### src/rtl/custom_ip_mc.sv
// Multi-channel register-controlled compute engine: NUM_CH independent fixed-latency ALU channels.
// Optional CUSTOM_IP_ABORT_EN adds a per-channel abort input and a sticky aborted flag.
module custom_ip_mc #(
    parameter int unsigned DATA_WIDTH = 32,
    parameter int unsigned NUM_CH     = 4,
    parameter int unsigned MAX_LAT    = 15,
    parameter int unsigned LAT_W      = 4
) (
    input  logic                         clk,
    input  logic                         rst_n,
    input  logic [NUM_CH-1:0]            start,
    input  logic [2*NUM_CH-1:0]          op_sel,
    input  logic [LAT_W*NUM_CH-1:0]      lat_cfg,
    input  logic [DATA_WIDTH*NUM_CH-1:0] data_a,
    input  logic [DATA_WIDTH*NUM_CH-1:0] data_b,
    input  logic [NUM_CH-1:0]            done_clr,
    input  logic [NUM_CH-1:0]            irq_mask,
`ifdef CUSTOM_IP_ABORT_EN
    input  logic [NUM_CH-1:0]            abort,
    output logic [NUM_CH-1:0]            aborted,
`endif
    output logic [NUM_CH-1:0]            busy,
    output logic [NUM_CH-1:0]            done,
    output logic [NUM_CH-1:0]            err_ovr,
    output logic [DATA_WIDTH*NUM_CH-1:0] result,
    output logic                         irq
);

    localparam int unsigned CNT_W = $clog2(MAX_LAT + 1);

    typedef enum logic {
        S_IDLE = 1'b0,
        S_RUN  = 1'b1
    } state_e;

    localparam logic [1:0] OP_ADD = 2'b00;
    localparam logic [1:0] OP_SUB = 2'b01;
    localparam logic [1:0] OP_XOR = 2'b10;

    logic [NUM_CH-1:0] done_d;
    logic              irq_q;

    for (genvar c = 0; c < NUM_CH; c++) begin : g_ch
        state_e                  state_q, state_d;
        logic [CNT_W-1:0]        cnt_q, cnt_d;
        logic [CNT_W-1:0]        lat_q, lat_d;
        logic [CNT_W-1:0]        eff_lat;
        logic [1:0]              op_q, op_d;
        logic [DATA_WIDTH-1:0]   a_q, a_d;
        logic [DATA_WIDTH-1:0]   b_q, b_d;
        logic [DATA_WIDTH-1:0]   res_q, res_d;
        logic [DATA_WIDTH-1:0]   alu;
        logic                    done_q, done_nxt;
        logic                    err_q, err_d;
        logic                    last;
        logic                    abort_hit;
        logic [LAT_W-1:0]        lat_in;

        assign lat_in = lat_cfg[c*LAT_W +: LAT_W];
        assign last   = (cnt_q == lat_q - CNT_W'(1));

`ifdef CUSTOM_IP_ABORT_EN
        logic aborted_q, aborted_d;
        assign abort_hit  = abort[c];
        assign aborted[c] = aborted_q;
`else
        assign abort_hit = 1'b0;
`endif

        // Zero latency runs as one cycle; oversize requests clamp to MAX_LAT.
        always_comb begin
            eff_lat = CNT_W'(lat_in);
            if (lat_in == '0) begin
                eff_lat = CNT_W'(1);
            end else if (32'(lat_in) > MAX_LAT) begin
                eff_lat = CNT_W'(MAX_LAT);
            end
        end

        always_comb begin
            case (op_q)
                OP_ADD:  alu = a_q + b_q;
                OP_SUB:  alu = a_q - b_q;
                OP_XOR:  alu = a_q ^ b_q;
                default: alu = a_q + DATA_WIDTH'(16);
            endcase
        end

        // State register
        always_ff @(posedge clk or negedge rst_n) begin
            if (!rst_n) begin
                state_q <= S_IDLE;
            end else begin
                state_q <= state_d;
            end
        end

        // Next-state logic
        always_comb begin
            state_d = state_q;
            case (state_q)
                S_IDLE:  if (start[c]) state_d = S_RUN;
                S_RUN:   if (abort_hit || last) state_d = S_IDLE;
                default: state_d = S_IDLE;
            endcase
        end

        // Datapath and sticky flag next values; a set in the same cycle beats a clear.
        always_comb begin
            cnt_d    = cnt_q;
            lat_d    = lat_q;
            op_d     = op_q;
            a_d      = a_q;
            b_d      = b_q;
            res_d    = res_q;
            done_nxt = done_q;
            err_d    = err_q;
`ifdef CUSTOM_IP_ABORT_EN
            aborted_d = aborted_q;
            if (done_clr[c]) aborted_d = 1'b0;
`endif
            if (done_clr[c]) begin
                done_nxt = 1'b0;
                err_d    = 1'b0;
            end
            case (state_q)
                S_IDLE: begin
                    if (start[c]) begin
                        cnt_d = '0;
                        lat_d = eff_lat;
                        op_d  = op_sel[c*2 +: 2];
                        a_d   = data_a[c*DATA_WIDTH +: DATA_WIDTH];
                        b_d   = data_b[c*DATA_WIDTH +: DATA_WIDTH];
                    end
                end
                S_RUN: begin
                    if (start[c]) err_d = 1'b1;
                    if (abort_hit) begin
                        cnt_d = '0;
`ifdef CUSTOM_IP_ABORT_EN
                        aborted_d = 1'b1;
`endif
                    end else if (last) begin
                        cnt_d    = '0;
                        res_d    = alu;
                        done_nxt = 1'b1;
                    end else begin
                        cnt_d = cnt_q + CNT_W'(1);
                    end
                end
                default: ;
            endcase
        end

        always_ff @(posedge clk or negedge rst_n) begin
            if (!rst_n) begin
                cnt_q  <= '0;
                lat_q  <= '0;
                op_q   <= '0;
                a_q    <= '0;
                b_q    <= '0;
                res_q  <= '0;
                done_q <= 1'b0;
                err_q  <= 1'b0;
`ifdef CUSTOM_IP_ABORT_EN
                aborted_q <= 1'b0;
`endif
            end else begin
                cnt_q  <= cnt_d;
                lat_q  <= lat_d;
                op_q   <= op_d;
                a_q    <= a_d;
                b_q    <= b_d;
                res_q  <= res_d;
                done_q <= done_nxt;
                err_q  <= err_d;
`ifdef CUSTOM_IP_ABORT_EN
                aborted_q <= aborted_d;
`endif
            end
        end

        assign done_d[c]                             = done_nxt;
        assign busy[c]                               = (state_q == S_RUN);
        assign done[c]                               = done_q;
        assign err_ovr[c]                            = err_q;
        assign result[c*DATA_WIDTH +: DATA_WIDTH]    = res_q;
    end

    // irq tracks the done value being written this edge, gated by the current mask.
    always_ff @(posedge clk or negedge rst_n) begin
        if (!rst_n) begin
            irq_q <= 1'b0;
        end else begin
            irq_q <= |(done_d & irq_mask);
        end
    end

    assign irq = irq_q;

endmodule
### config.mk
export PLATFORM = asap7
export DESIGN_NAME = custom_ip_mc
export DESIGN_NICKNAME = d
export VERILOG_FILES = /design/src/rtl/custom_ip_mc.sv
export SDC_FILE = /design/constraint.sdc
export NUM_CORES = 2
export LEC_CHECK = 0
export ABC_AREA = 1
export BUFFER_PORTS_ARGS = -buffer_cell BUFx2_ASAP7_75t_R
export CORE_AREA = 1.2 1.2 27.7 38.4
export CORNER = TC
export DETAILED_ROUTE_END_ITERATION = 12
export DIE_AREA = 0 0 28.9 39.6
export PLACE_DENSITY = 0.88
export SLEW_MARGIN = 10
export SYNTH_ARGS = -nofsm -noshare
export SYNTH_HDL_FRONTEND = slang
export SYNTH_SLANG_ARGS = --single-unit
### constraint.sdc
# times in ps, capacitances in fF
create_clock -name clk -period 1484 [get_ports clk]
set_clock_uncertainty 15 [all_clocks]
set_input_delay 74.2 -clock clk [delete_from_list [all_inputs] [get_ports clk]]
set_output_delay 74.2 -clock clk [all_outputs]
set_load 1 [all_outputs]
==> impl_results.rst <==
.. list-table::
   :header-rows: 1

   * - Metric
     - Value
   * - Most frequent cells in the layout
     - BUFx2_ASAP7_75t_R (847), INVx1_ASAP7_75t_R (812), NAND2x1_ASAP7_75t_R (687)
   * - Area after DPL
     - 684 um2
   * - CTS Sinks
     - 437
   * - Clk slew on worst S/H paths
     - 18 ps
   * - Register-to-Register Setup Slack
     - 754 ps
   * - Proportion of synthesized flip-flops having asynchronous set or reset
     - 100%
   * - Proportion of synthesized chip area in sequential cells
     - 25.9%
   * - Final-layout setup total negative slack
     - 0 ps
   * - CP arrival
     - 792 ps
   * - Via count
     - 53964
   * - Number of setup violations in the final report
     - 0
   * - Max-cap violations
     - 0
   * - Number of distinct standard cells referenced by the synthesized netlist
     - 43
   * - DRC violation count after routing
     - 0
   * - Hold Path Stages
     - 4
   * - Total buffers and inverters traversed by the critical path
     - 2
   * - Die Span X
     - 28.9 um
   * - Worst hold path endpoint
     - g_ch[0].a_q[3]
   * - Fraction of layout cells with a size suffix above 1
     - 21.6%
   * - HPWL Detailed
     - 13.0 mm
   * - Core footprint
     - 977 um2
   * - Setup Slack @ Placement
     - 770 ps
   * - Number of pins exceeding their max-slew limit in the final report
     - 0
   * - Critical Path Start
     - g_ch[0].op_q[1]
   * - Number of routed nets with antenna violations
     - 0
   * - Highest clock rate
     - 1.37 GHz
   * - CTS Buf Count
     - 25
   * - Max Buffers Root-to-Sink
     - 3
   * - Slowest stage delay, CP
     - 96 ps
   * - Synthesized area
     - 640 um2
   * - Flop and latch count out of synthesis
     - 437
   * - # H-tree levels
     - 1
   * - Total of hold buffers inserted after clock tree synthesis
     - 406
   * - Post-synth top area cell
     - DFFASRHQNx1_ASAP7_75t_R
   * - Final wirelength
     - 17.1 mm
   * - Via-to-Cell Ratio
     - 7.67
   * - Worst min-delay path class
     - in2reg
   * - Count of buffers inserted at the top-level ports
     - 434
   * - Vias in the first global route
     - 49381
   * - TritonCTS clock tree
     - done
   * - Effective utilization at floorplan
     - 65.5%
   * - Dominant cell type by count on the critical path
     - NAND2x1_ASAP7_75t_R
   * - Initial DRC count
     - 1201
   * - Family with the most delay on the worst path
     - simple AND/OR/NAND/NOR gates
   * - Cell-by-cell trace of the critical path
     - BUFx3 > NAND2x1 > BUFx3 > OAI21x1 > NAND2x1 > NOR2x1 > OAI21x1 > NAND2x1 > NOR2x1 > NAND2x1 > NOR2x1 > NAND2x1 > NAND2x1 > AOI21x1 > AOI21x1 > NAND2x1 > AOI21x1
   * - Overall global routing resource usage
     - 17.4%
   * - Clock latency at the later pin of the worst-skew pair
     - 104 ps
   * - Total number of nets in the final design
     - 6976
   * - Critical path type
     - reg2reg
   * - Area share of the largest cell type after synthesis
     - 25.9%
   * - Mean instance size in the synthesized netlist
     - 0.114 um2
   * - Average wire length per cell after detail routing
     - 2.43 um
   * - Area occupied by multi-input gates
     - 419 um2
   * - Clk Tree Root Cell
     - BUFx8_ASAP7_75t_R
   * - Synthesis-to-finish area growth
     - 13.2%
   * - CP Data Required Time
     - 1546 ps
   * - RSZ-0062 raised after global routing
     - no
   * - Dominant register cell in the synthesized netlist
     - DFFASRHQNx1_ASAP7_75t_R
   * - Slowest library cell on the worst path
     - NAND2x1_ASAP7_75t_R
   * - Final critical-path required period
     - 730 ps
   * - First-pass iteration count of the detailed router
     - 4
   * - Fin worst setup slack
     - 754 ps
   * - Post-Route Hold Slack
     - 7.38 ps
   * - Ratio of final minimum period to clock period
     - 49.2%
   * - Antenna Cells
     - 0
   * - Total congestion overflow after global routing
     - 0
   * - Register cell area after layout
     - 166 um2
   * - Largest net degree at the start of global routing
     - 72
   * - Number of cell instances on the worst register-to-register path
     - 17
   * - Total number of yosys warnings
     - 1
   * - Count of mapped cells out of synthesis
     - 5599
   * - Area of the die
     - 1140 um2
   * - Run status
     - finished clean
   * - Routability cong.
     - 0.654
   * - Final hold vios
     - 0
   * - Chip height
     - 39.6 um
   * - Final standard cell area without fillers
     - 725 um2
   * - Cell row count
     - 137
   * - Number of buffers inserted by post-CTS setup repair
     - 0
   * - Most common cell after layout, fill and taps aside
     - BUFx2_ASAP7_75t_R
   * - Hold Crit Start
     - data_a[3]
   * - Endpoint of the most critical register-to-register path
     - g_ch[0].res_q[27]
   * - Layout fillers
     - 4514
   * - Critical path capture point type
     - flip-flop
   * - Nature of the critical path startpoint
     - flip-flop
   * - R2R Path Start
     - g_ch[0].op_q[1]
   * - Worst rel slew slack
     - 15.0%
   * - Main area contributors after synthesis
     - DFFASRHQNx1_ASAP7_75t_R (26%), NAND2x1_ASAP7_75t_R (9.4%), NOR2x1_ASAP7_75t_R (9.0%), AO21x1_ASAP7_75t_R (8.7%), AOI21x1_ASAP7_75t_R (8.4%)
   * - First-pass GRT wire length
     - 25.9 mm
   * - I/O Pins
     - 435
   * - Worst slew pin tran
     - 272 ps
   * - Worst Path Max Fanout
     - 16
worst register-to-register path, delay by kind of cell, from the launching register on:
| family | cells | stage delay [ps] |
|---|---|---|
| simple gates | 10 | 328 |
| compound gates | 5 | 145 |
| buf+inv | 2 | 124 |
| flops | 1 | 95 |
area by class of cell:
class / instances / share of cell area (%)
multi-input combinational: 4074 / 57.7
sequential: 437 / 22.9
timing repair buffer: 876 / 8.90
inverter: 827 / 5.03
tie: 437 / 2.64
tap: 343 / 1.38
clock buffer: 38 / 1.36
clock inverter: 6 / 0.0885
cells by family (layout without fill, tap and decap cells):
family / after synthesis / in the layout / share of synthesized area (%)
buffers and inverters: 1087 / 1747 / 8.72
AO/OA/AOI/OAI: 1685 / 1685 / 28.1
other: 1 / 437 / 0.00683
AND/OR/NAND/NOR: 2185 / 2185 / 32.2
adder cells (fa/ha/maj): 10 / 10 / 0.251
flip-flops: 437 / 437 / 25.9
XOR/XNOR: 194 / 194 / 4.86
how the worst max path moves through the flow:
stage | end | slack (ps) | depth (start not counted)
floorplan | g_ch[3].res_q[29] | 957 | 18
global placement | g_ch[0].res_q[27] | 780 | 16
detailed placement | g_ch[0].res_q[27] | 770 | 17
CTS | g_ch[0].res_q[27] | 767 | 17
global route | g_ch[2].res_q[30] | 737 | 18
finish | g_ch[0].res_q[27] | 754 | 17
synth_stat cells (14+ instances only):
master,count
OA211x2_ASAP7_75t_R,33
AOI22x1_ASAP7_75t_R,51
AND2x2_ASAP7_75t_R,144
NOR2x1_ASAP7_75t_R,662
OA21x2_ASAP7_75t_R,76
NOR2x2_ASAP7_75t_R,15
OR3x1_ASAP7_75t_R,84
NOR3x1_ASAP7_75t_R,47
OR2x2_ASAP7_75t_R,14
AO21x1_ASAP7_75t_R,638
AOI21x1_ASAP7_75t_R,461
DFFASRHQNx1_ASAP7_75t_R,437
OAI21x1_ASAP7_75t_R,385
NAND2x1_ASAP7_75t_R,687
INVx1_ASAP7_75t_R,816
BUFx3_ASAP7_75t_R,17
BUFx2_ASAP7_75t_R,237
XNOR2x2_ASAP7_75t_R,22
NAND2x2_ASAP7_75t_R,23
XOR2x2_ASAP7_75t_R,172
AND3x1_ASAP7_75t_R,365
NAND3x1_ASAP7_75t_R,121
AND4x1_ASAP7_75t_R,14
state kept, by name, summed over array words and instances, names as in the netlist, 4 cells and up:
register / cells
g_ch.err_q: 4
g_ch.op_q: 8
g_ch.b_q: 128
g_ch.res_q: 128
g_ch.a_q: 128
g_ch.lat_q: 16
g_ch.cnt_q: 16
g_ch.done_q: 4
g_ch.state_q: 4
metal layers:
layer	GRT usage, %	wire [um]
M5	4.95	827
M6	0	1
M7	0	0
M3	39.8	9190
M4	3.38	2340
M2	35.6	4710
metrics by stage:
stage,util [%],cells
2_1_floorplan,-,6035
3_3_place_gp,70.0,6580
3_5_place_dp,70.0,6580
4_1_cts,74.1,7030
5_1_grt,74.2,7038
6_report,74.2,7038
Power is not shown: default switching activity piles up to over one toggle a cycle in this logic, so the estimate is an artifact.
